==> config.mk <==
export PLATFORM = asap7
export DESIGN_NAME = i_type_issue_flat
export DESIGN_NICKNAME = d
export VERILOG_FILES = /design/src/rtl/i_type_issue_if.sv /design/src/rtl/i_type_issue.sv /design/src/flat_wrapper.sv
export SDC_FILE = /design/constraint.sdc
export NUM_CORES = 1
export LEC_CHECK = 0
export BUFFER_PORTS_ARGS = -buffer_cell BUFx2_ASAP7_75t_R
export CORE_ASPECT_RATIO = 1.2
export CORE_MARGIN = 1.2
export CORE_UTILIZATION = 40
export CORNER = BC
export CTS_CLUSTER_SIZE = 20
export DETAILED_ROUTE_END_ITERATION = 12
export PLACE_DENSITY = 0.7
export SYNTH_ARGS = -nofsm -noshare
export SYNTH_HDL_FRONTEND = slang
export SYNTH_SLANG_ARGS = --single-unit
==> constraint.sdc <==
# times in ps, capacitances in fF
create_clock -name clk -period 280 [get_ports clk]
set_input_delay 0 -clock clk [delete_from_list [all_inputs] [get_ports clk]]
set_output_delay 0 -clock clk [all_outputs]
set_load 5 [all_outputs]
==> src/rtl/i_type_issue_if.sv <==
// Instruction handshake bundle between the fetch side and the I-type issue sequencer.
// The master offers instructions; the slave signals when it can take one.
interface i_type_issue_if;
   logic        in_valid;
   logic        in_ready;
   logic [31:0] in_instr;

   modport master (output in_valid, output in_instr, input in_ready);
   modport slave  (input in_valid, input in_instr, output in_ready);
endinterface

==> src/rtl/i_type_issue.sv <==
// Multi-cycle sequencer feeding the I-type ALU executor: accept, read rs1, execute, write back.
// Illegal OP-IMM encodings take a one-cycle ERR detour that raises the illegal pulse.
module i_type_issue #(
   parameter int CNT_W = 32
) (
   input  logic               clk,
   input  logic               rst_n,
   i_type_issue_if.slave      in_bus,
   output logic [4:0]         rf_raddr,
   input  logic [31:0]        rf_rdata,
   output logic [31:0]        ex_idata,
   output logic [31:0]        ex_rv1,
   output logic [31:0]        ex_imm,
   input  logic [31:0]        ex_regdata,
   output logic               rf_we,
   output logic [4:0]         rf_waddr,
   output logic [31:0]        rf_wdata,
   output logic               illegal,
   output logic [CNT_W-1:0]   retired_cnt
);

   typedef enum logic [2:0] {
      IDLE,
      RDREG,
      EXEC,
      WB,
      ERR
   } state_t;

   state_t             state;
   state_t             next_state;
   logic [31:0]        instr_q;
   logic [31:0]        result_q;
   logic [CNT_W-1:0]   cnt_q;
   logic               ready;
   logic               take;
   logic [4:0]         rs1;
   logic [4:0]         rd;

   // Shift encodings constrain funct7; every other funct3 accepts any immediate.
   function automatic logic is_legal(input logic [6:0] funct7,
                                     input logic [2:0] funct3,
                                     input logic [6:0] opcode);
      logic ok;
      ok = (opcode == 7'b0010011);
      if (funct3 == 3'b001)
         ok = ok && (funct7 == 7'b0000000);
      else if (funct3 == 3'b101)
         ok = ok && ((funct7 == 7'b0000000) || (funct7 == 7'b0100000));
      return ok;
   endfunction

   assign rs1 = instr_q[19:15];
   assign rd  = instr_q[11:7];

   always_comb begin
      next_state = state;
      ready      = (state == IDLE) || (state == WB);
      take       = in_bus.in_valid && ready;
      case (state)
         IDLE, WB: begin
            if (take)
               next_state = is_legal(in_bus.in_instr[31:25], in_bus.in_instr[14:12],
                                     in_bus.in_instr[6:0]) ? RDREG : ERR;
            else
               next_state = IDLE;
         end
         RDREG:   next_state = EXEC;
         EXEC:    next_state = WB;
         ERR:     next_state = IDLE;
         default: next_state = IDLE;
      endcase
   end

   always_ff @(posedge clk or negedge rst_n) begin
      if (!rst_n) begin
         state    <= IDLE;
         instr_q  <= '0;
         result_q <= '0;
         cnt_q    <= '0;
      end else begin
         state <= next_state;
         if (take)
            instr_q <= in_bus.in_instr;
         if (state == EXEC)
            result_q <= ex_regdata;
         if (state == WB)
            cnt_q <= cnt_q + CNT_W'(1);
      end
   end

   // Outputs decode straight from state so reset silences rf_we and illegal at once.
   always_comb begin
      in_bus.in_ready = ready;
      rf_raddr        = (state == RDREG) ? rs1 : 5'd0;
      ex_idata        = instr_q;
      ex_imm          = {{20{instr_q[31]}}, instr_q[31:20]};
      ex_rv1          = ((state == EXEC) && (rs1 != 5'd0)) ? rf_rdata : 32'd0;
      rf_we           = (state == WB) && (rd != 5'd0);
      rf_waddr        = rd;
      rf_wdata        = result_q;
      illegal         = (state == ERR);
      retired_cnt     = cnt_q;
   end

endmodule

==> src/flat_wrapper.sv <==
// flat-port wrapper written by rule: the top's interface ports become plain ports
module i_type_issue_flat 
#(
   parameter int CNT_W = 32
)
  (clk, rst_n, rf_raddr, rf_rdata, ex_idata, ex_rv1, ex_imm, ex_regdata, rf_we, rf_waddr, rf_wdata, illegal, retired_cnt, in_bus_in_valid, in_bus_in_instr, in_bus_in_ready);
  i_type_issue_if in_bus_i ();
  input  logic clk;
  input  logic rst_n;
  output logic [4:0] rf_raddr;
  input  logic [31:0] rf_rdata;
  output logic [31:0] ex_idata;
  output logic [31:0] ex_rv1;
  output logic [31:0] ex_imm;
  input  logic [31:0] ex_regdata;
  output logic rf_we;
  output logic [4:0] rf_waddr;
  output logic [31:0] rf_wdata;
  output logic illegal;
  output logic [CNT_W-1:0] retired_cnt;
  input wire logic [$bits(in_bus_i.in_valid)-1:0] in_bus_in_valid;
  input wire logic [$bits(in_bus_i.in_instr)-1:0] in_bus_in_instr;
  output wire logic [$bits(in_bus_i.in_ready)-1:0] in_bus_in_ready;
  assign in_bus_i.in_valid = in_bus_in_valid;
  assign in_bus_i.in_instr = in_bus_in_instr;
  assign in_bus_in_ready = in_bus_i.in_ready;
  i_type_issue #(.CNT_W(CNT_W)) u_core (.clk(clk), .rst_n(rst_n), .in_bus(in_bus_i), .rf_raddr(rf_raddr), .rf_rdata(rf_rdata), .ex_idata(ex_idata), .ex_rv1(ex_rv1), .ex_imm(ex_imm), .ex_regdata(ex_regdata), .rf_we(rf_we), .rf_waddr(rf_waddr), .rf_wdata(rf_wdata), .illegal(illegal), .retired_cnt(retired_cnt));
endmodule
After elaboration in Yosys (flattened, before gate mapping)

Index checks and enable logic that the tools add are counted.

Word-level logic and storage cells: 34
Output and inout port bits: 173
Bits of input ports: 99
Flip-flop bits (word level): 99

Equality and inequality tests: 8
$add $sub $neg: 1
Reduce and logical (&&, ||, !) cells: 12
Mux-type cells: 9

Operator list:

| operator                                                              | count |
|---|---|
| 32-bit by 1-bit adder with 32-bit output, second input constant       | 1 |
| 32-bit 2-to-1 mux                                                     | 1 |
| 5-bit nonzero test                                                    | 2 |
| 3-bit one-hot mux with 3 select lines                                 | 1 |
| 7-bit by 5-bit equality test with 1-bit output, second input constant | 1 |
| 7-bit by 6-bit equality test with 1-bit output, second input constant | 1 |
| 7-bit logical NOT                                                     | 1 |
| 3-bit by 1-bit equality test with 1-bit output, second input constant | 2 |
| 3-bit by 2-bit equality test with 1-bit output, second input constant | 2 |
| 3-bit equality test, second input constant                            | 2 |
| 3-bit 2-to-1 mux                                                      | 2 |
| 1-bit logical AND                                                     | 5 |
| 5-bit 2-to-1 mux                                                      | 1 |
| 1-bit 2-to-1 mux                                                      | 4 |
| 3-bit logical NOT                                                     | 1 |
| 1-bit logical OR                                                      | 2 |
| 2-bit OR reduction                                                    | 1 |

Longest topological paths before layout

Gate-level depths: netlist of the first run.

Depth after elaboration: 10
Mapped depth: 7
Gate-level depth less buffers: 5

Worst setup path after synthesis of the first run

No wires, ideal clock.

Path kind: flip-flop to flip-flop
From: register u_core.cnt_q[10] (netlist: u_core.retired_cnt[10])
To: register u_core.cnt_q[24] (netlist: u_core.retired_cnt[24])
Buffers on the path: 1
Path slack: 58.6 ps
Data arrival time: 205.8 ps
Stages on the path, launching flop included: 7
Setup time: 15.6 ps
Period minus slack after synthesis: 221.4 ps
Data required time: 264.4 ps
Cells stage by stage: DFFASRHQNx1 -> OR4x2 -> OR4x1 -> OR5x1 -> BUFx3 -> OR4x1 -> XNOR2x1

Cells in the longest elaborated chain, start to end: 1

Ends and longest elaborated chain:

| what                                     | RTL line           | RTL |
|---|---|---|
| from (decl)                              | i_type_issue.sv:34 | `logic [CNT_W-1:0] cnt_q;` |
| from (signal assigned)                   | i_type_issue.sv:88 | `cnt_q <= cnt_q + CNT_W'(1);` |
| 32-bit by 1-bit adder with 32-bit output | i_type_issue.sv:88 |  |

No other way between the ends.
A chain may end at the register's enable or synchronous reset.

Final worst setup path of the first run

From: register u_core.state[1]
To: output port ex_rv1[10]

Cells in the longest elaborated chain, start to end: 3

Ends and longest elaborated chain:

| what                                           | RTL line           | RTL |
|---|---|---|
| from (decl)                                    | i_type_issue.sv:30 | `state_t state;` |
| from (signal assigned)                         | i_type_issue.sv:82 | `state <= next_state;` |
| 3-bit by 2-bit equality test with 1-bit output | i_type_issue.sv:98 | `ex_rv1 = ((state == EXEC) && (rs1 != 5'd0)) ? rf_rdata : 32'd0;` |
| 1-bit logical AND                              | i_type_issue.sv:98 |  |
| 32-bit 2-to-1 mux                              | i_type_issue.sv:98 |  |
| to (decl)                                      | flat_wrapper.sv:13 | `output logic [31:0] ex_rv1;` |

No other way between the ends.

==> results of run 1 <==
[how the worst min path moves through the flow]
stage / from / depth (start not counted) / end
after floorplan: rst_n / 0 / u_core.ex_idata[0]
after global placement: in_bus_in_instr[0] / 2 / u_core.ex_idata[0]
after detailed placement: in_bus_in_instr[0] / 2 / u_core.ex_idata[0]
after CTS: in_bus_in_instr[1] / 3 / u_core.ex_idata[1]
after global routing: in_bus_in_instr[1] / 6 / u_core.state[0]
final: in_bus_in_instr[1] / 6 / u_core.state[0]
[synthesized netlist by cell type]
library cell  count  area, um2
AND2x2           98       8.57
AND3x1            3      0.262
AND5x1            1      0.117
AO21x1           63       5.51
BUFx2            55       4.01
BUFx3             3      0.262
DFFASRHQNx1      99       37.5
INVx1           102       4.46
NAND2x1           3      0.262
NOR2x1           11      0.962
NOR3x1            1      0.160
OA211x2           1      0.117
OA21x2            3      0.306
OAI21x1           3      0.350
OR2x2             5      0.437
OR3x1            14       1.22
OR4x1            21       2.14
OR4x2             1      0.117
OR5x1            10       1.17
TIEHIx1           1     0.0437
XNOR2x1           7       1.22
XNOR2x2          24       3.85
[power by group]
group | switching [mW] | internal [mW]
combinational | 1.09 | 0.744
sequential | 0.0789 | 0.733
clock | 0.180 | 0.0995
[stage by stage]
stage	instance area, um2	instances	hold WS (ps)
floorplan	77.4	627	-16.9
global placement	96.7	954	17.9
detailed placement	96.7	954	18.1
CTS	113	1167	-26.4
global route	113	1172	1.83
finish	113	1172	4.01
[registers in the layout (all words and copies together), names as in the netlist]
signal              flops
u_core.ex_idata        32
u_core.retired_cnt     32
u_core.rf_wdata        32
u_core.state            3
[worst reg2reg max path, delay by kind of cell (launching register included)]
family | cells | stage delay [ps]
and+or+nand+nor | 4 | 159
DFF | 1 | 59
xor gates and xnor gates | 1 | 10
[final cells by class]
class / instances / area, um2 / share of cell area, %
sequential: 99 / 37.5 / 33.2
timing repair buffer: 479 / 35.2 / 31.2
multi-input combinational: 269 / 26.8 / 23.7
inverter: 102 / 4.46 / 3.95
tie: 99 / 4.33 / 3.84
tap: 108 / 3.15 / 2.79
clock buffer: 12 / 1.14 / 1.01
clock inverter: 4 / 0.321 / 0.284
[cell families (layout without fill, tap and decap cells)]
logic type	Yosys count	in the layout	share of synthesized area, %
and+or+nand+nor	168	168	21.1
buffers and inverters	160	597	11.9
DFF	99	99	51.3
AOI/OAI and AO/OA	70	70	8.60
xor gates and xnor gates	31	31	6.94
other	1	99	0.0598
[per-layer routing]
layer	wire length, um	vias up	global-route usage [%]	share of wire [%]
M7	0	-	0	0
M6	0	0	0	0
M5	151	0	4.68	7.2
M4	262	176	5.32	12
M3	1050	481	20.8	50
M2	648	3413	18.6	31
M1	-	2544	-	-
==> results by group, run 1 <==
Run
  • Max cap viols: 0

Timing
  • Setup slack after layout: 35.4 ps
  • Pins Over Slew Limit: 0
  • Final setup viols: 0
  • RSZ-0062 raised after global routing: false
  • Clk_skew: 3.35 ps
  • Fin crit share: between 80% and 90%
  • Final setup TNS: 0 ps
  • Fmax: ~4000 MHz
  • Rel. slew slack: between 50 and 60%
  • Pin slew with the least headroom to its limit: about 130 ps
  • Final hold viol count: 0
  • Clock period minus worst slack: roughly 240 ps

CTS
  • Root Buffer: BUFx4
  • Worst skew pair latency: 49 ps
  • CTS buffer count: 9
  • CTS clk-pin slew, worst paths: about 20 ps
  • CTS sink cnt: 99
  • H-tree depth: 3
  • Post-cts resize count: 0
  • # hold bufs at CTS: slightly below 200
  • Clock Path Buffers: 2
  • Number of setup buffers added after CTS: 0
  • CTS tree: done

Finish
  • Commonest non-fill, non-tap cells in the layout: BUFx2, INVx1, DFFASRHQNx1, TIEHIx1, AND2x2
  • Final core occ: 63.2%
  • Fill count: 960
  • Final net count: 1158
  • Commonest non-fill, non-tap cell in the layout: BUFx2
  • Synthesis-to-finish area growth: 54.5%
  • Share of layout cells above drive strength 1: between 50% and 60%
  • Antenna diodes: 0

Synthesis
  • Post-Synthesis Cells: 529
  • #FFs+latches synth: 99
  • Post-synthesis cell type count: 22
  • Post-synthesis sequential area ratio: between 50% and 60%
  • Yosys Warn Count: 1
  • Synthesized area per cell: ~0.14 um2
  • Post-synthesis cell area: 73.1 um2

Setup path
  • Levels on crit path: 5
  • Critical Path Start: u_core.state[1]
  • Crit-path slowest cell: DFFASRHQNx1
  • Critical path peak fanout: 32
  • CP cell instances: INVx1 > AND3x1 > OA21x2 > AND2x2 > BUFx2
  • Critical path endpoint category: output pin
  • R2R setup slack: between 30 and 40 ps
  • Crit path to: ex_rv1[10]
  • Critical register-to-register path endpoint: u_core.retired_cnt[24]
  • Critical path startpoint category: register
  • Worst r2r src: u_core.retired_cnt[10]
  • Crit-path leading delay family: flip-flops
  • Critical path required time: approximately 280 ps
  • Worst setup path category: reg2out
  • Worst stage delay on the critical path: roughly 60 ps
  • Worst Path Buf+Inv: 2
  • Worst Path Arrival: around 240 ps
  • Cell depth of the worst flop-to-flop path: 5

Routing
  • Final wirelength: 2110 um
  • Routed via count: ~6600
  • Vias per Instance: roughly 5.6
  • Initial drt markers: between 100 and 150
  • DRT Pass-1 Iters: 4
  • DRC errors left: 0
  • Routed len/inst: between 1.5 and 2 um
  • Post-route ant nets: 0

Placed design
  • DPL Wire Length: ~1500 um
  • Gpl congestion: roughly 0.55
  • Pre-CTS WS: about 44 ps
  • # port buffers: between 200 and 300

Power
  • Pwr Density: 25900 mW/mm2
  • Static Leak: 58.0 nW
  • Peak supply drop: 6.55 mV
  • Total power: approximately 2.9 mW

Hold path
  • Path category of the worst min-delay check: in2reg

Global routing
  • GRT Total Usage: between 10% and 20%
  • Gr ovfl total: 0
  • Largest net degree at the start of global routing: 39
  • First-pass GRT wire length: between 3000 and 4000 um
  • Vias in the first global route: between 6000 and 7000

Die
  • Die area: about 250 um2
  • Initial core utilization: between 40% and 50%
  • Die Span X: about 15 um
  • Core area: 179 um2
  • Die Height: 17.2 um
  • Site Rows: 54
  • I/O pin cnt: roughly 270

Run status
  • Outcome: finished, final reports clean
Power figures use the tool's default switching activity.
==> run 2, diff against run 1 <==
- GPL_TIMING_DRIVEN: not set -> 0
==> run 2 against run 1 <==
Worst hold slack worse by 2.6 ps. Non-clock buffer count up 85. Critical path depth up 1. Combinational power up 13%. Cell area up 5.8%. Global-route usage up 0.12 points. Via count up 4.9%. Die area unchanged. First-iteration DRC count up 40%. Fmax down 0.85%. Critical endpoint is now ex_rv1[13].
==> results by group, run 2 (synthesis gave the netlist of run 1 again) <==
Setup path
  • CP cell instances: INVx1 > AND3x1 > OA21x2 > BUFx2 > AND2x2 > BUFx2
  • Critical path required time: 280 ps (about the same)
  • Critical path startpoint category: register
  • Worst r2r src: u_core.retired_cnt[10]
  • Critical path endpoint category: output pin
  • Worst stage delay on the critical path: 60 ps (about the same)
  • CP dominant cell by count: BUFx2
  • Worst setup path category: reg2out
  • Cell depth of the worst flop-to-flop path: 5 (unchanged)
  • R2R setup slack: 46 ps (+6 ps)
  • Worst Path Arrival: 247 ps (+2 ps)
  • Critical Path Start: u_core.state[1]
  • Crit-path slowest cell: DFFASRHQNx1
  • Critical path peak fanout: 10 (-69%)
  • Crit path to: ex_rv1[13]
  • Critical register-to-register path endpoint: u_core.retired_cnt[31]

Timing
  • Clock period minus worst slack: 247 ps (+2.09 ps)
  • RSZ-0062 raised after global routing: false
  • Rel. slew slack: 68.3% (+8.8 points)
  • Final hold viol count: 0 (unchanged)
  • Pin slew with the least headroom to its limit: 102 ps (-28.0 ps)
  • Clk_skew: 3.36 ps (+0.00410 ps)
  • Final setup TNS: 0 ps (unchanged)
  • Final setup viols: 0 (unchanged)
  • Fin crit share: 88.1% (+0.75 points)
  • Pins Over Slew Limit: 0 (unchanged)
  • Fmax: 4050 MHz (-0.85%)
  • Setup slack after layout: 33.4 ps (-2.09 ps)

Placed design
  • Pre-CTS WS: 49.4 ps (+5.61 ps)
  • Post-Place Cells: 1008 (+5.7%)
  • Gpl congestion: 0.545 (-1.3%)
  • DPL Wire Length: 1530 um (+4.0%)
  • # port buffers: 271 (unchanged)

Routing
  • Initial drt markers: 146 (+40%)
  • DRT Pass-1 Iters: 4 (unchanged)
  • Post-route ant nets: 0 (unchanged)
  • Routed via count: 6939 (+4.9%)
  • DRC errors left: 0 (unchanged)
  • Routed len/inst: 1.72 um (-4.5%)
  • Final wirelength: 2160 um (+2.4%)
  • Vias per Instance: 5.52 (-2.2%)

CTS
  • Number of setup buffers added after CTS: 0 (unchanged)
  • Worst skew pair latency: 50 ps (about the same)
  • CTS buffer count: 9 (unchanged)
  • Root Buffer: BUFx4
  • Post-cts resize count: 0 (unchanged)
  • H-tree depth: 3 (unchanged)
  • Clock Path Buffers: 2 (unchanged)
  • CTS clk-pin slew, worst paths: 22 ps (+2 ps)
  • CTS sink cnt: 99 (unchanged)
  • CTS tree: done

Run
  • Max cap viols: 0 (unchanged)

Finish
  • Final net count: 1243 (+7.3%)
  • Final Non-Filler Cells: 1257 (+7.3%)
  • Commonest non-fill, non-tap cells in the layout: BUFx2, INVx1, DFFASRHQNx1, TIEHIx1, AND2x2
  • Share of layout cells above drive strength 1: 62.0% (+3.0 points)
  • Commonest non-fill, non-tap cell in the layout: BUFx2
  • Antenna diodes: 0 (unchanged)
  • Synthesis-to-finish area growth: 63.4%

Power
  • Static Leak: 62.5 nW (+7.8%)
  • Peak supply drop: 6.81 mV (+4.0%)
  • Pwr Density: 26600 mW/mm2 (+2.6%)

Die
  • Die Span X: 14.7 um (unchanged)
  • Die area: 254 um2 (unchanged)
  • Core area: 179 um2 (unchanged)
  • Site Rows: 54 (unchanged)
  • Initial core utilization: 40.9% (unchanged)
  • I/O pin cnt: 272 (unchanged)
  • Die Height: 17.2 um (unchanged)

Global routing
  • First-pass GRT wire length: 3310 um (+1.4%)
  • GRT Total Usage: 10.2% (+0.12 points)
  • Vias in the first global route: 6826 (+2.8%)
  • Gr ovfl total: 0 (unchanged)
  • Largest net degree at the start of global routing: 42 (+7.7%)

Hold path
  • Path category of the worst min-delay check: in2async

Run status
  • Outcome: finished, final reports clean
[run 2: power breakdown]
| group | internal, mW | leakage [nW] | switching (mW) | total [mW] |
|---|---|---|---|---|
| clock network | 0.0950 | 1.09 | 0.187 | 0.282 |
| logic | 0.924 | 50.4 | 1.16 | 2.08 |
| registers | 0.733 | 11.0 | 0.0774 | 0.811 |
[run 2: critical path, delay by kind of cell, from the launching register on]
kind	cells	cell delay [ps]
flops	1	60
simple gates	2	51
buf+inv	3	58
compound gates	1	25
[run 2: through the flow]
stage / total power, mW / hold WS (ps) / area (um2) / util, %
3_5_place_dp: 2.65 / 14.8 / 101 / 56.5
2_1_floorplan: 2.13 / -16.9 / 77.4 / -
6_report: 3.18 / 1.41 / 119 / 66.8
3_3_place_gp: 2.64 / 18.3 / 100 / 56.1
5_1_grt: 3.29 / 2.66 / 119 / 66.8
4_1_cts: 3.13 / -27.4 / 118 / 65.8
[run 2: how the worst min path moves through the flow]
stage,cells past startpoint,slack [ps],from,endpoint
final,5,1,rst_n,u_core.rf_wdata[15]
after global routing,5,3,rst_n,u_core.rf_wdata[11]
after CTS,3,-27,in_bus_in_instr[14],u_core.ex_idata[14]
after detailed placement,1,15,rst_n,u_core.rf_wdata[11]
after global placement,2,18,in_bus_in_instr[0],u_core.ex_idata[0]
after floorplan,0,-17,rst_n,u_core.ex_idata[0]
[run 2: repair_timing]
action | 4_1_cts | 5_1_grt
endpoints found under the hold margin | 103 | 8
hold buffers | 208 | 25
setup endpoints to repair | 0 | 0
[run 2: per-layer routing]
layer | GRT usage [%] | up-vias | routed length (um)
M1 | - | 2717 | -
M2 | 19.3 | 3542 | 672
M3 | 20.9 | 509 | 1080
M4 | 5.77 | 171 | 273
M5 | 3.97 | 0 | 135
M6 | 0 | 0 | 0
M7 | 0 | - | 0
[run 2: final cells by class]
| cell class | instances | area, um2 |
|---|---|---|
| buffer | 58 | 4.27 |
| clock buffer | 10 | 0.991 |
| clock inverter | 6 | 0.496 |
| fill | 878 | 59.3 |
| inverter | 102 | 4.46 |
| multi-input combinational | 269 | 26.8 |
| sequential | 99 | 37.5 |
| tap | 108 | 3.15 |
| tie | 99 | 4.33 |
| timing repair buffer | 506 | 37.4 |
